**src/rtl/led_pwm_driver_pkg.sv**
```systemverilog
// Shared types and helpers for the front-panel LED output stage.
// Lamp-test state encoding and width helper.
package led_pwm_driver_pkg;

    localparam int PWM_BITS_DEF = 8;

    typedef enum logic [1:0] {
        LAMP_IDLE,
        LAMP_WALK,
        LAMP_ALL_ON
    } lamp_state_t;

    // Bits needed to hold values 0..n-1, never less than one.
    function automatic int clog2(input int n);
        int r;
        r = 0;
        for (int i = 0; i < 31; i++) begin
            if ((1 << i) < n) r = i + 1;
        end
        return (r < 1) ? 1 : r;
    endfunction

endpackage

```
**src/rtl/led_pwm_driver_stretch.sv**
```systemverilog
// Single-LED edge detect and minimum on-time stretcher.
// A rising edge reloads the counter even while a stretch is running.
module led_stretch_cell
    import led_pwm_driver_pkg::*;
#(
    parameter int STRETCH_TICKS = 2048
) (
    input  logic clock,
    input  logic reset,
    input  logic tick,
    input  logic led,
    output logic stretched
);

    localparam int CW = clog2(STRETCH_TICKS + 1);
    localparam logic [CW-1:0] LOAD = CW'(STRETCH_TICKS);

    logic          led_q;
    logic [CW-1:0] cnt;

    always_ff @(posedge clock) begin
        if (reset) begin
            led_q <= 1'b0;
            cnt   <= '0;
        end else begin
            led_q <= led;
            if (led && !led_q) begin
                cnt <= LOAD;
            end else if (tick && cnt != '0) begin
                cnt <= cnt - 1'b1;
            end
        end
    end

    assign stretched = led_q | (cnt != '0);

endmodule

```
**src/rtl/led_pwm_driver.sv**
```systemverilog
// Front-panel LED driver: global PWM dimming, flash stretching
// and a lamp-test walk, all in the fabric clock domain.
module led_pwm_driver
    import led_pwm_driver_pkg::*;
#(
    parameter int NLEDS         = 16,
    parameter int PWM_BITS      = PWM_BITS_DEF,
    parameter int PRESCALE      = 16,
    parameter int STRETCH_TICKS = 2048,
    parameter int LAMP_DWELL    = 4096
) (
    input  logic                clock,
    input  logic                reset,
    input  logic [NLEDS-1:0]    led_i,
    input  logic [PWM_BITS-1:0] brightness_i,
    input  logic                lamp_test_i,
    output logic [NLEDS-1:0]    led_o,
    output logic                lamp_busy_o
);

    localparam int PSW  = clog2(PRESCALE);
    localparam int IDXW = clog2(NLEDS);
    localparam int DWW  = clog2(4 * LAMP_DWELL);

    localparam logic [PSW-1:0]  PS_LAST   = PSW'(PRESCALE - 1);
    localparam logic [IDXW-1:0] IDX_LAST  = IDXW'(NLEDS - 1);
    localparam logic [DWW-1:0]  WALK_LAST = DWW'(LAMP_DWELL - 1);
    localparam logic [DWW-1:0]  ALL_LAST  = DWW'(4 * LAMP_DWELL - 1);
    localparam logic [NLEDS-1:0] ONE_HOT0 = NLEDS'(1);

    logic [PSW-1:0]      presc;
    logic                tick;
    logic [PWM_BITS-1:0] pwm_cnt;
    logic [PWM_BITS-1:0] brightness_q;
    logic                pwm_on;
    logic [NLEDS-1:0]    stretched;

    lamp_state_t         state, state_n;
    logic [IDXW-1:0]     idx, idx_n;
    logic [DWW-1:0]      dwell, dwell_n;
    logic [NLEDS-1:0]    led_n;

    assign tick = (presc == PS_LAST);

    always_ff @(posedge clock) begin
        if (reset) begin
            presc <= '0;
        end else begin
            presc <= tick ? '0 : presc + 1'b1;
        end
    end

    // Brightness is only sampled at the period boundary to avoid glitches.
    always_ff @(posedge clock) begin
        if (reset) begin
            pwm_cnt      <= '0;
            brightness_q <= '1;
        end else if (tick) begin
            pwm_cnt <= pwm_cnt + 1'b1;
            if (&pwm_cnt) brightness_q <= brightness_i;
        end
    end

    assign pwm_on = (&brightness_q) | (pwm_cnt < brightness_q);

    for (genvar g = 0; g < NLEDS; g++) begin : g_cell
        led_stretch_cell #(
            .STRETCH_TICKS(STRETCH_TICKS)
        ) u_cell (
            .clock    (clock),
            .reset    (reset),
            .tick     (tick),
            .led      (led_i[g]),
            .stretched(stretched[g])
        );
    end

    always_ff @(posedge clock) begin
        if (reset) begin
            state       <= LAMP_IDLE;
            idx         <= '0;
            dwell       <= '0;
            led_o       <= '0;
            lamp_busy_o <= 1'b0;
        end else begin
            state       <= state_n;
            idx         <= idx_n;
            dwell       <= dwell_n;
            led_o       <= led_n;
            lamp_busy_o <= (state_n != LAMP_IDLE);
        end
    end

    always_comb begin
        state_n = state;
        idx_n   = idx;
        dwell_n = dwell;
        unique case (state)
            LAMP_IDLE: begin
                if (lamp_test_i) begin
                    state_n = LAMP_WALK;
                    idx_n   = '0;
                    dwell_n = '0;
                end
            end
            LAMP_WALK: begin
                if (tick) begin
                    if (dwell == WALK_LAST) begin
                        dwell_n = '0;
                        if (idx == IDX_LAST) state_n = LAMP_ALL_ON;
                        else idx_n = idx + 1'b1;
                    end else begin
                        dwell_n = dwell + 1'b1;
                    end
                end
            end
            LAMP_ALL_ON: begin
                if (tick) begin
                    if (dwell == ALL_LAST) begin
                        dwell_n = '0;
                        state_n = LAMP_IDLE;
                    end else begin
                        dwell_n = dwell + 1'b1;
                    end
                end
            end
            default: state_n = LAMP_IDLE;
        endcase

        // Output follows the next state so it lines up with lamp_busy_o.
        led_n = stretched & {NLEDS{pwm_on}};
        case (state_n)
            LAMP_WALK:   led_n = ONE_HOT0 << idx_n;
            LAMP_ALL_ON: led_n = '1;
            default:     ;
        endcase
    end

endmodule

```
**config.mk**
```make
export PLATFORM = asap7
export DESIGN_NAME = led_pwm_driver
export DESIGN_NICKNAME = d
export VERILOG_FILES = /design/src/rtl/led_pwm_driver_pkg.sv /design/src/rtl/led_pwm_driver_stretch.sv /design/src/rtl/led_pwm_driver.sv
export SDC_FILE = /design/constraint.sdc
export NUM_CORES = 1
export LEC_CHECK = 0
export ABC_CLOCK_PERIOD_IN_PS = 510
export BUFFER_PORTS_ARGS = -buffer_cell BUFx2_ASAP7_75t_R
export CORE_ASPECT_RATIO = 0.7
export CORE_MARGIN = 1.5
export CORE_UTILIZATION = 60
export CORNER = BC
export DETAILED_ROUTE_END_ITERATION = 8
export PLACE_DENSITY = 0.8
export SYNTH_ARGS = -nofsm -noshare
export SYNTH_HDL_FRONTEND = slang
export SYNTH_SLANG_ARGS = --single-unit
```
**constraint.sdc**
```tcl
# times in ps, capacitances in fF
create_clock -name clock -period 510 [get_ports clock]
set_input_delay 51 -clock clock [delete_from_list [all_inputs] [get_ports clock]]
set_output_delay 51 -clock clock [all_outputs]
set_load 5 [all_outputs]
```
### Word level (Yosys, flattened, before mapping)

Cells that the tools add are included.

* flip-flop bits (word level): 265
* input port bits: 27
* output and inout port bits: 17
* logic and storage cells: 261

* add/subtract/negate cells: 20
* magnitude comparators: 1
* equality and inequality tests: 11
* shift-type cells: 1
* muxes and demuxes: 51
* bitwise operators: 18
* reductions and logical operators: 103

Operator list (number)
* 12-bit two-way mux: 32
* 12-bit nonzero test: 16
* 12-bit by 1-bit subtractor with 12-bit output (second input constant): 16
* 14-bit two-way mux: 5
* 14-bit one-hot mux with 3 select lines: 1
* 2-bit nonzero test: 17
* 2-bit OR reduction: 17
* 1-bit logical AND: 32
* 16-bit one-hot mux with 2 select lines: 1
* 1-bit OR: 17
* 16-bit AND: 1
* 1-bit logical NOT: 16
* 4-bit two-way mux: 4
* 1-bit by 4-bit << shifter with 16-bit output (first input constant): 1
* 14-bit by 1-bit adder with 14-bit output (second input constant): 1
* 14-bit by 12-bit == test with 1-bit output (second input constant): 1
* 14-bit == test (second input constant): 1
* 2-bit two-way mux: 6
* 9-bit AND reduction: 1
* 4-bit by 1-bit adder with 4-bit output (second input constant): 2
* 8-bit by 1-bit adder with 8-bit output (second input constant): 1
* 4-bit == test (second input constant): 2
* 8-bit less-than comparator: 1
* 4-bit one-hot mux with 2 select lines: 1
* other kinds (9): 12

### Depth between registers and ports, before layout

Gate-level depths: netlist of the first run.

* word-level depth: 7
* gate-level depth with buffers: 9
* gate-level depth less buffers: 6

### By module

From an unflattened synthesis of the first run, not the netlist that was laid out.

* cells, all modules: 1532
* area, all modules: 206.497 µm²

Modules (own cells, without submodules)
* led_stretch_cell (g_cell[0].u_cell ...): instances 15, cells each 76, area an instance 10.191 µm², seq. area each 3.791 µm²
* led_pwm_driver: instances 1, cells each 321, area an instance 43.711 µm², seq. area each 16.621 µm²
* led_stretch_cell (g_cell[9].u_cell): instances 1, cells each 71, area an instance 9.914 µm², seq. area each 3.791 µm²

### Least setup slack after synthesis of the first run

No wires, ideal clock.

* path type: reg-to-reg
* from: reg presc[2]
* to: reg led_o[4]
* setup time: 15.1 ps
* arrival: 258.4 ps
* required time: 494.9 ps
* path slack: 236.5 ps
* cell stages (with the launch flop): 8
* buffers on the path: 1
* period minus slack after synthesis: 273.5 ps
* cells stage by stage: DFFHQNx1 > OR4x2 > OR4x2 > OR4x1 > AO221x1 > AOI211x1 > BUFx6f > AO211x2

* word-level cells in the longest chain between the ends: 5
* elaborated cells between the ends (all ways): 10
* classes of those cells: 3 x eq/ne; 1 x shift; 6 x mux

Ends and longest elaborated chain
* start: declaration: RTL line led_pwm_driver.sv:31 `logic [PSW-1:0] presc;`
* start signal: assignment: RTL line led_pwm_driver.sv:49 `presc <= tick ? '0 : presc + 1'b1;`
* 4-bit == test *: RTL line led_pwm_driver.sv:43 `assign tick = (presc == PS_LAST);`
* 2-bit two-way mux, or another cell as far along: RTL line led_pwm_driver.sv:118 `if (tick) begin`
* 2-bit one-hot mux with 3 select lines or 4-bit one-hot mux with 2 select lines (tied branches): RTL line led_pwm_driver.sv:98 `unique case (state)`
* 2-bit == test, or another cell as far along: RTL line led_pwm_driver.sv:132 `case (state_n)`
* 16-bit one-hot mux with 2 select lines *: RTL line led_pwm_driver.sv:132
* end signal: assignment: RTL line led_pwm_driver.sv:89 `led_o <= led_n;`
* end: declaration: RTL line led_pwm_driver.sv:17 `output logic [NLEDS-1:0] led_o,`

Mark *: on every way between the ends. The rest lies on a longest branch, timed or not.
A chain may end at the register's enable or synchronous reset.

### Worst setup path in the final report of the first run

* from: reg dwell[0]
* to: reg led_o[7]

* word-level cells in the longest chain between the ends: 6
* elaborated cells between the ends (all ways): 14
* classes of those cells: 4 x eq/ne; 1 x shift; 9 x mux

Ends and longest elaborated chain
* start: declaration: RTL line led_pwm_driver.sv:40 `logic [DWW-1:0] dwell, dwell_n;`
* start signal: assignment: RTL line led_pwm_driver.sv:88 `dwell <= dwell_n;`
* 14-bit == test or 14-bit by 12-bit == test with 1-bit output (tied branches): RTL line led_pwm_driver.sv:119, led_pwm_driver.sv:108
* 2-bit two-way mux, or another cell as far along: RTL line led_pwm_driver.sv:119 `if (dwell == ALL_LAST) begin`
* 2-bit two-way mux, or another cell as far along: RTL line led_pwm_driver.sv:118
* 2-bit one-hot mux with 3 select lines or 4-bit one-hot mux with 2 select lines (tied branches): RTL line led_pwm_driver.sv:98
* 2-bit == test, or another cell as far along: RTL line led_pwm_driver.sv:132
* 16-bit one-hot mux with 2 select lines *: RTL line led_pwm_driver.sv:132

Marks and branches as above.

==> results.txt, run 1 <==
The flow ran to the end, and the final reports show no timing, DRC or antenna violations. The number of nets in the synthesized netlist is 1322. The wire length of the first global-routing pass is 4788 microns. The area share of and/or/nand/nor cells after synthesis came out at 0.2923. The clock drives 265 sinks. In the finished design, the share of the clock period the worst path needs comes to 0.6634. The time the worst path needs with I/O delays and setup is 338.3 ps. Among all flip-flop cells after synthesis, the most frequent one is DFFHQNx1. The highest achievable clock rate came out at 2956 MHz.

Once detail routing completed, the nets flagged for antenna violations numbered 0. In the final layout, the share of cells above drive strength 1 is 0.3781. The slowest library cell on the worst path is AOI211x1. The number of unique standard cell types used by synthesis came out at 35. The path class of the tightest hold or removal check is primary input to register. The signal on the critical path passes through OR4x1 -> OR3x1 -> OR4x1 -> AO221x1 -> AOI211x1 -> AO211x2. After synthesis, the largest family of logic cells by area is simple AND/OR/NAND/NOR gates. The horizontal die dimension came out at 23.82 microns.

The wire length on M2 came out at 1298 microns. The worst setup path is launched from a register. The count of buffers added on input and output ports is 43. The total length of routed M3 wires came out at 1271 microns. Synthesis produced a netlist whose cell count is 1295.

The remaining routing DRC violations came out at 0. Together, buffers and inverters on the worst path number 0. The number of pins with negative max-slew slack in the final report came to 0. The count of endpoints failing hold in the final timing report came out at 0. The clock latency on the worst-skew pair came out at 76 ps. In this run the worst path has a maximum fanout of 16. Headroom to the max-slew limit came out at 0.4253.

The critical path is of the register to register type. The floorplan step defined a core boundary enclosing 297.5 sq um. The placed standard-cell area is 185.4 sq um.

The fraction of the yosys area taken by sequential cells came out at 0.4244. The global placer's final weighted congestion is 0.5510. The number of fillers in the final layout came out at 1451. The commonest cells after synthesis are 265 x DFFHQNx1, 176 x AND2x2, 135 x AND3x1. In this run, post-CTS repair resized a total of 0 instances. The post-detailed-placement half-perimeter wirelength is 1997 microns.

TritonCTS built the clock tree. The starting density of the core is 0.6121. The leakage power is 130.8 nW. The area growth from synthesis to layout is 6.614%. The most frequently used cell type in the post-synthesis netlist is DFFHQNx1. CTS placed an instance of BUFx4 at the clock tree root. The flip-flop and latch area is 77.27 sq um. The share of the synthesized area in compound gates (AO/OA/AOI/OAI) is 0.1750. The post-layout net count came out at 1389.

The number of global-route vias before repair is 10.41k. The biggest area contributor in the post-synthesis netlist is DFFHQNx1. In this run the mean area of a mapped cell was 0.1406 sq um. The number of diodes added for antenna fixing came out at 0. The overall die area is 418.7 sq um.

The biggest cell delay along the critical path came out at 74 ps. The clock tree skew after final layout came out at 6.411 ps. Entering global routing, the biggest net connects 43 pins. After detailed routing, the number of vias per cell comes to 7.669. Dividing the detail-routed wire length by the instance count gives 1.958 microns. The synthesis warning total is 1.

The pin slew with the least headroom to its limit came out at 183.9 ps. The critical path's most frequent cell is OR4x1. The routed layout has 11.38k vias. The routed design has 2905 microns of wire.

The parity-gate share of the synthesized area counting xor and xnor cells is 0.07751. The aggregate negative setup slack came out at 0 ps. The utilization after layout came out at 0.6525.

After global routing the overflow that remains totals 0. The area of combinational cells with multiple inputs is 99.19 sq um. The number of maximum-capacitance violations is 0.

The finished layout holds 1484 standard cells, fillers aside. The data arrival time at the worst-slack endpoint is 401 ps. The global-route usage over all layers is 0.08332. The post-route cell area came out at 194.1 sq um. In the post-synthesis netlist, the biggest area contributors are DFFHQNx1 42%, AND2x2 8.5%, AND3x1 6.5%. The worst register-to-register path has a setup slack of 172 ps. The ratio of total power to cell area is 7479 mW/mm^2. The count of H-tree levels built during CTS is 1. The number of placement rows came out at 53. After detailed placement, the design holds a cell count of 1406. The M4 wire length came out at 259 microns. Measured along the y axis, the die boundary spans 17.58 microns. The async set-reset flop share out of synthesis is 0.

The number of detailed-routing iterations run before antenna repair is 4. The maximum buffer depth of the clock tree is 3. In this run the count of I/O pins placed on the die edge is 44. STA classifies the critical path endpoint as a register. VDD sags by at most 4085 uV. The post-synthesis cell area came out at 182.1 sq um. Setup repair after global routing left no endpoint under its margin. After synthesis the netlist holds a flip-flop and latch count of 265.

The detailed router used layers up to and including M5. The clock-pin transition on the worst setup and hold timing paths came out at 13 ps. On the critical path the largest part of the delay comes from compound AO/OA/AOI/OAI gates. The total clock buffers created by CTS is 28. The required time reported for the critical path endpoint came out at 573 ps. The post-synthesis share of cell area spent on full adders, half adders and majority gates came out at 0. The setup violation total in the final timing report came out at 0. For this block, the initial DRC count from the detailed router was 188. The top cell type's share of synthesized area came out at 0.4244.
==> final timing paths <==
path / endpoint / cells past startpoint / startpoint
setup / recovery: led_o[7] / 6 / dwell[0]
hold / removal: g_cell[2].u_cell.cnt[11] / 4 / led_i[2]
setup reg to reg: led_o[7] / 6 / dwell[0]
hold reg to reg: g_cell[11].u_cell.cnt[11] / 2 / g_cell[11].u_cell.led_q
==> layer usage <==
metal  GRT usage  vias to the layer above
M1             -                     4678
M2        0.2164                     6108
M3        0.1502                      503
M4       0.02595                       92
M5       0.01578                        0
M6             0                        0
M7             0                        -
==> metrics by stage <==
step           hold slack [ps]  setup WS, ps  total power, mW
5_1_grt                 0.9403         167.2            1.486
4_1_cts                0.02926         179.0            1.458
3_3_place_gp             45.00         185.6           0.9053
6_report                 4.661         171.7            1.452
3_5_place_dp             45.45         180.7           0.9057
2_1_floorplan            43.46         236.5           0.8915
==> cell families after synthesis <==
group           Yosys count
compound gates          268
buf+inv                  98
simple gates            576
flops                   265
xor+xnor                 88
==> report_power, final <==
group	total, mW	switching (mW)	leakage, nW	internal, mW
Clock	0.566	0.266	5.19	0.300
Sequential	0.805	0.0107	43.2	0.794
Combinational	0.0816	0.0456	82.5	0.0360
Total	1.45	0.322	131	1.13
==> what timing repair did <==
| action | in CTS | in global routing |
|---|---|---|
| hold buffers | 24 | 8 |
| hold endpoints to repair | 47 | 8 |
| setup buffers | 0 | 0 |
==> worst reg2reg max path, stage delays in order, from the launching register on <==
cell,delay (ps)
DFFHQNx1,53
OR4x1,41
OR3x1,44
OR4x1,36
AO221x1,24
AOI211x1,74
AO211x2,55
==> placed cells by master (no fill, tap or decap), drive strengths merged <==
cell type	count
OA22	1
AO211	15
OAI21	15
OA31	3
OR4	11
AND5	27
INV	57
AO22	1
AND3	135
DFFHQN	265
NOR3	4
OA21	91
NAND2	63
OR5	8
AO21	47
AOI22	1
NAND3	6
XOR2	15
AND2	176
AND4	61
AO31	2
OA211	6
AO221	5
BUF	124
NOR2	53
OR3	21
AOI211	1
OR2	11
AOI21	71
OA222	2
XNOR2	73
AOI221	7
==> flip-flops by register name, summed over array words and instances, names as in the netlist <==
| name | flops |
|---|---|
| pwm_cnt | 8 |
| lamp_busy_o | 1 |
| brightness_q | 8 |
| g_cell.u_cell.led_q | 16 |
| presc | 4 |
| dwell | 14 |
| g_cell.u_cell.cnt | 192 |
| idx | 4 |
| state | 2 |
| led_o | 16 |
==> final cells by class <==
cell class / count / share of cell area
Multi-Input combinational cell: 932 / 0.5109
Sequential cell: 265 / 0.3980
Clock buffer: 46 / 0.03274
Timing Repair Buffer: 78 / 0.02952
Tap cell: 106 / 0.01592
Inverter: 57 / 0.01284
(Power assumes the default switching activity.)
==> run 2: changes to the inputs <==
--- a/config.mk
+++ b/config.mk
@@ -5,14 +5,14 @@
 export SDC_FILE = /design/constraint.sdc
 export NUM_CORES = 1
 export LEC_CHECK = 0
-export ABC_CLOCK_PERIOD_IN_PS = 510
+export ABC_CLOCK_PERIOD_IN_PS = 300
 export BUFFER_PORTS_ARGS = -buffer_cell BUFx2_ASAP7_75t_R
 export CORE_ASPECT_RATIO = 0.7
 export CORE_MARGIN = 1.5
-export CORE_UTILIZATION = 60
+export CORE_UTILIZATION = 56
 export CORNER = BC
 export DETAILED_ROUTE_END_ITERATION = 8
-export PLACE_DENSITY = 0.8
+export PLACE_DENSITY = 0.78
 export SYNTH_ARGS = -nofsm -noshare
 export SYNTH_HDL_FRONTEND = slang
 export SYNTH_SLANG_ARGS = --single-unit
==> constraint.sdc (replaced) <==
# times in ps, capacitances in fF
create_clock -name clock -period 300 [get_ports clock]
set_input_delay 30 -clock clock [delete_from_list [all_inputs] [get_ports clock]]
set_output_delay 30 -clock clock [all_outputs]
set_load 5 [all_outputs]
==> results.txt, run 2 (synthesis results as in run 1) <==
The maximum buffer depth of the clock tree came out at 3. The net count of the finished layout is 1395. The post-route fraction of the period consumed by the critical path came out at 0.9282.

After clock tree synthesis, the setup repair step added 0 buffers. Measured against its own limit, the worst slew margin works out to 0.7122. The count of nets left with antenna violations after detail routing is 0. The die span in y is 18.09 microns.

For the finished layout, the period the worst path requires is 278.5 ps. The cell total after placement came out at 1420. The number of pins with negative max-slew slack in the final report is 0.

Setup repair after global routing left no endpoint under its margin. The startpoint identified for the worst register-to-register timing path is dwell[2]. The clock latency on the worst-skew pair came out at 65 ps. In this run the most critical hold path is launched from reset.

The aggregate negative setup slack is 0 ps. Entering global routing, the biggest net connects 39 pins. STA classifies the critical path startpoint as a register. The library cells used most frequently in the layout, excluding fill and tap cells, are 265 x DFFHQNx1, 176 x AND2x2, 135 x AND3x1.

The critical path's most frequent cell is OR4x1. In the final layout, the share of cells above drive strength 1 is 0.3767. Detailed placement finished with a half-perimeter wire length of 2041 microns. The highest achievable clock rate came out at 3591 MHz.

In the final layout, the registers with the most flip-flops are g_cell.u_cell.cnt: 192 flops, g_cell.u_cell.led_q: 16 flops, led_o: 16 flops. The wire length of the first global-routing pass is 4761 microns. The depth of the critical timing path with buffers and inverters included came out at 7. The number of flip-flops under the largest register name is 192.

The final global-route overflow total is 0. VDD sags by at most 8921 uV. The run finished with clean final reports. The horizontal die dimension came out at 24.55 microns. Routability-driven placement finished with a final weighted congestion of 0.5535. For this run, design rule violations remaining after detail routing come to 0. The number of global-route vias before repair was 10.32k. The setup violation total in the final timing report came out at 0.

The required time reported for the critical path endpoint came out at 353 ps. The endpoint identified for the worst register-to-register timing path is led_o[14]. The tightest min-delay check is of the primary input to register type.

Buffers placed on the I/O ports in this run total 43. The biggest cell delay along the critical path is 48 ps. The number of placement rows came out at 55. The global-route usage over all layers came out at 0.07713.

The detailed router placed 11.30k vias in this run. The dominant delay contributor by cell family on the critical path is simple AND/OR/NAND/NOR gates. The slowest library cell on the worst path is DFFHQNx1. The worst setup path is captured at a register. The TritonCTS sink count is 265. Traced cell by cell, the critical path runs through OR4x1 -> OR3x1 -> OR4x1 -> AO221x1 -> AOI211x1 -> BUFx3 -> AO211x2. The count of buffering cells on the critical path with inverters included is 1. The floorplan step defined a core boundary enclosing 319.2 sq um. The count of H-tree levels built during CTS came out at 1. The initial utilization of the core area, before any placement, comes to 0.5705. For this design the ratio of total power to cell area is 12810 mW/mm^2. The register-to-register setup slack is 22 ps. The data arrival time at the worst-slack endpoint is 332 ps. The worst slack on hold paths came out at 1.213 ps. The number of violations reported at the end of detailed-routing iteration 0 came out at 248.

After layout, the design draws a total of 2.507 mW. The repair_antennas step left the layout with diodes totalling 0. Summed over all cells, the static leakage comes to 133.3 nW. The worst setup path category is register to register. Counting the fill cells in the layout gives 1543. TritonCTS built the clock tree. The count of endpoints failing hold in the final timing report came out at 0. The largest driver fanout on the critical path came out at 16. The tree is rooted in a BUFx8. The routed length per placed instance is 1.933 microns.

The overall die area is 444.0 sq um. The sum of routed wire length over all layers is 2871 microns. Across the run, the number of max-cap violations was 0. The clock-pin transition on the worst setup and hold timing paths came out at 16 ps.

44 I/O pins were placed. The pin slew with the least headroom to its limit is 92.10 ps. In this run the worst setup path terminates at led_o[14].

The area growth from synthesis to final layout is 7.526%. The clock tree skew after final layout came out at 6.539 ps. The post-detailed-route via-to-cell ratio came out at 7.607.

The total clock buffers created by CTS came out at 14. The number of standard cells in the final layout excluding fillers is 1485. Leaving out fill and tap cells, the most frequent cell in the layout is DFFHQNx1. The cell count of the worst reg-to-reg path is 7. Tracing the worst setup path back leads to its startpoint at dwell[2]. g_cell.u_cell.cnt holds more flip-flops than any other register. The first TritonRoute pass finished after 4 iterations.
run 2: cell type report:
| type | instances | area (sq um) | area share |
|---|---|---|---|
| multi-input cells | 932 | 99.19 | 0.5066 |
| flip-flops and latches | 265 | 77.27 | 0.3947 |
| repair buffers | 98 | 7.509 | 0.03835 |
| clock buffers | 21 | 5.701 | 0.02912 |
| well taps | 110 | 3.208 | 0.01638 |
| inverters | 57 | 2.493 | 0.01273 |
| clock inverters | 2 | 0.4228 | 0.002160 |
run 2: routing by layer:
layer,part of all wire,wire length (microns),global-route usage,up-vias
M7,0,0,0,-
M6,0.0010,3,0,0
M5,0.020,58,0.01084,2
M4,0.075,215,0.01842,55
M3,0.46,1309,0.1484,459
M2,0.45,1284,0.1978,6100
M1,-,-,-,4681
run 2: per-stage QoR:
step                instance area, sq um  worst slack (ps)  utilization
floorplan                          182.1             26.45            -
finish                             195.8             21.53       0.6135
global placement                   186.6             28.70       0.5847
CTS                                195.8             25.62       0.6135
global route                       195.8             15.12       0.6135
detailed placement                 186.6             23.78       0.5847
run 2: what timing repair did:
| action | in CTS | in global routing |
|---|---|---|
| resized for setup | 0 | 0 |
| hold buffers | 42 | 0 |
| hold endpoints to repair | 55 | 0 |
| setup endpoints to repair | 0 | 0 |
run 2: worst reg2reg max path, stage delays in order, from the launching register on:
cell and delay (ps):
DFFHQNx1 48, OR4x1 43, OR3x1 48, OR4x1 36
AO221x1 23, AOI211x1 11, BUFx3 28, AO211x2 32
run 2: worst min path at each step:
| stage | end | slack, ps | cells past startpoint |
|---|---|---|---|
| 2_1_floorplan | g_cell[0].u_cell.cnt[11] | 31 | 2 |
| 5_1_grt | g_cell[6].u_cell.led_q | 0.5 | 4 |
| 3_5_place_dp | dwell[5] | 45 | 2 |
| 4_1_cts | g_cell[8].u_cell.cnt[2] | 2 | 4 |
| 6_report | g_cell[8].u_cell.cnt[11] | 1 | 3 |
| 3_3_place_gp | dwell[5] | 45 | 2 |
run 2: power by group:
part           internal, mW  total [mW]  switching [mW]
sequential             1.34        1.36          0.0141
combinational        0.0658       0.150          0.0837
clock                 0.539       0.999           0.460
==> run 3: changes to the inputs <==
--- a/config.mk
+++ b/config.mk
@@ -5,14 +5,14 @@
 export SDC_FILE = /design/constraint.sdc
 export NUM_CORES = 1
 export LEC_CHECK = 0
-export ABC_CLOCK_PERIOD_IN_PS = 300
+export ABC_CLOCK_PERIOD_IN_PS = 360
 export BUFFER_PORTS_ARGS = -buffer_cell BUFx2_ASAP7_75t_R
 export CORE_ASPECT_RATIO = 0.7
 export CORE_MARGIN = 1.5
-export CORE_UTILIZATION = 56
+export CORE_UTILIZATION = 60
 export CORNER = BC
 export DETAILED_ROUTE_END_ITERATION = 8
-export PLACE_DENSITY = 0.78
+export PLACE_DENSITY = 0.8
 export SYNTH_ARGS = -nofsm -noshare
 export SYNTH_HDL_FRONTEND = slang
 export SYNTH_SLANG_ARGS = --single-unit
==> constraint.sdc (replaced) <==
# times in ps, capacitances in fF
create_clock -name clock -period 360 [get_ports clock]
set_input_delay 36 -clock clock [delete_from_list [all_inputs] [get_ports clock]]
set_output_delay 36 -clock clock [all_outputs]
set_load 5 [all_outputs]
==> results.txt, run 3 (synthesis results as in run 1) <==
The flow ran to the end, and the final reports show no timing, DRC or antenna violations. The remaining routing DRC violations is 0. The share of final-layout standard cells stronger than drive strength 1 is 0.4032. The number of detailed-routing iterations run before antenna repair is 4. The number of diodes added for antenna fixing came out at 0. Walking the worst path, the cells encountered are OR4x2 -> OR4x2 -> OR3x1 -> OR3x1 -> AOI21x1 -> AO211x2.

The pin count of the biggest net entering global routing came out at 39. The required time reported for the critical path endpoint came out at 425 ps. The placeable core area came out at 297.5 sq um. Ranked by flip-flop count, first place goes to g_cell.u_cell.cnt. The aggregate negative setup slack came out at 0 ps. Input and output buffers added on the ports amount to 43. The data arrival time at the worst-slack endpoint came out at 372 ps. Leaving out fill and tap cells, the most frequent cell in the layout is DFFHQNx1. The post-layout net count is 1441. The die covers 418.7 sq um. TritonCTS created 29 clock buffers. The number of placement rows is 53. The setup violation total in the final timing report came out at 0.

The detailed router finished its first iteration with 293 violations. The maximum buffer depth of the clock tree came out at 3. The TritonCTS sink count is 265.

The utilization after layout came out at 0.6688. The maximum ir drop on the vdd rail came out at 4062 uV. In the layout the commonest cells are 265 x DFFHQNx1, 176 x AND2x2, 135 x AND3x1.

The critical path is of the register to register type. Setup repair after global routing left no endpoint under its margin. The slowest library cell on the worst path is DFFHQNx1. The routed layout has 11.73k vias. The number of maximum-capacitance violations came out at 0.

The count of endpoints failing hold in the final timing report is 0. The routed design could run at a clock period as short as 306.5 ps. The pin slew with the least headroom to its limit is 119.7 ps. The largest driver fanout on the critical path came out at 18. The count of nets left with antenna violations after detail routing is 0. The clock latency on the worst-skew pair came out at 76 ps. STA classifies the critical path startpoint as a register.

44 I/O pins were placed. The sum of routed wire length over all layers is 2989 microns. Clock-pin slew was measured on the worst setup and hold paths at 13 ps. The routed length per placed instance came out at 1.938 microns.

STA classifies the critical path endpoint as a register. The post-route fraction of the period consumed by the critical path came out at 0.8514. The normalized max-slew margin is 0.6260. Summing internal, switching and leakage power gives 2.148 mW. The count of H-tree levels built during CTS is 1. The global placer's final weighted congestion is 0.5696. The dominant delay contributor by cell family on the critical path is simple AND/OR/NAND/NOR gates. The number of flip-flops under the largest register name is 192. In this run the worst hold path is classified as primary input to register.

Dividing total power by cell area gives a power density of 10800 mW/mm^2. The highest achievable clock rate came out at 3263 MHz. Across every metal layer, demand over resource in global routing totals 0.08485. The worst slack on hold paths is 4.935 ps.

The count of buffering cells on the critical path with inverters included is 0. The post-detailed-route via-to-cell ratio came out at 7.605. Relative to the synthesized area, the layout overhead comes to 9.264%.

The number of pins with negative max-slew slack in the final report is 0. The wire length of the first global-routing pass is 4867 microns. The post-detailed-placement half-perimeter wirelength came out at 2062 microns. Clock skew on the completed layout was measured at 7.044 ps.

The horizontal die dimension came out at 23.82 microns. In the final layout, the registers with the most flip-flops are g_cell.u_cell.cnt: 192 flops, g_cell.u_cell.led_q: 16 flops, led_o: 16 flops. The biggest cell delay along the critical path is 57 ps. The final global-route overflow total came out at 0.

TritonCTS built the clock tree. The starting density of the core came out at 0.6121. The number of global-route vias before repair came to 10.59k. From bottom edge to top edge, the die measures 17.58 microns. The tree is rooted in a BUFx4.

Summed over all cells, the static leakage comes to 134.3 nW.
-- run 3: cell count changes in the layout (fill, tap and decap cells not counted), moves of 2 or more --
| cell | delta |
|---|---|
| INVx3 | +2 |
| BUFx4 | +3 |
| BUFx3 | -4 |
| BUFx4f | +7 |
| BUFx8 | +23 |
| BUFx2 | +47 |
| BUFx16f | -12 |
| BUFx6f | -2 |
-- run 3: power breakdown --
part           switching, mW  total, mW  internal [mW]
Sequential            0.0149       1.14           1.12
Combinational         0.0674      0.126         0.0587
Clock                  0.401      0.883          0.482
-- run 3: final cells by class --
class                      count  area (sq um)
clock buffer                  50         7.057
inverter                      57         2.493
sequential                   265         77.27
clock inverter                 3        0.2916
tap                          106         3.091
multi-input combinational    932         99.19
fill                        1492         98.55
timing repair buffer         129         9.564
-- run 3: worst reg2reg max path, delay by kind of cell, from the launching register on --
kind | cells | stage delay, ps
AOI/OAI and AO/OA | 2 | 91
and+or+nand+nor | 4 | 149
DFF | 1 | 57
-- run 3: stage by stage --
stage,worst slack (ps),cells,cell area (sq um)
floorplan,86.45,1295,182.1
detailed placement,54.56,1410,185.9
global route,46.26,1542,199.0
CTS,56.54,1534,198.4
global placement,58.72,1410,185.9
finish,53.49,1542,199.0
-- run 3: repair_timing --
action / CTS / global route
endpoints found under the setup margin: 0 / 0
setup buffers: 0 / 0
hold endpoints to repair: 65 / 8
hold buffers: 71 / 8
gates resized for setup: 0 / 0
-- run 3: per-layer routing --
metal	track usage	wire length, microns	vias up
M2	0.2220	1306	6341
M4	0.01872	253	80
M5	0.01451	72	0
M3	0.1590	1357	518
M1	-	-	4788
M6	0	0	0
M7	0	0	-
-- run 3: worst paths after layout --
check	start	endpoint	slack [ps]	cells after the start
worst max-delay path	presc[0]	led_o[4]	53	6
worst min register to register	g_cell[1].u_cell.led_q	g_cell[1].u_cell.cnt[11]	44	2
worst min-delay path	led_i[13]	g_cell[13].u_cell.cnt[11]	5	5
worst max register to register	presc[0]	led_o[4]	53	6
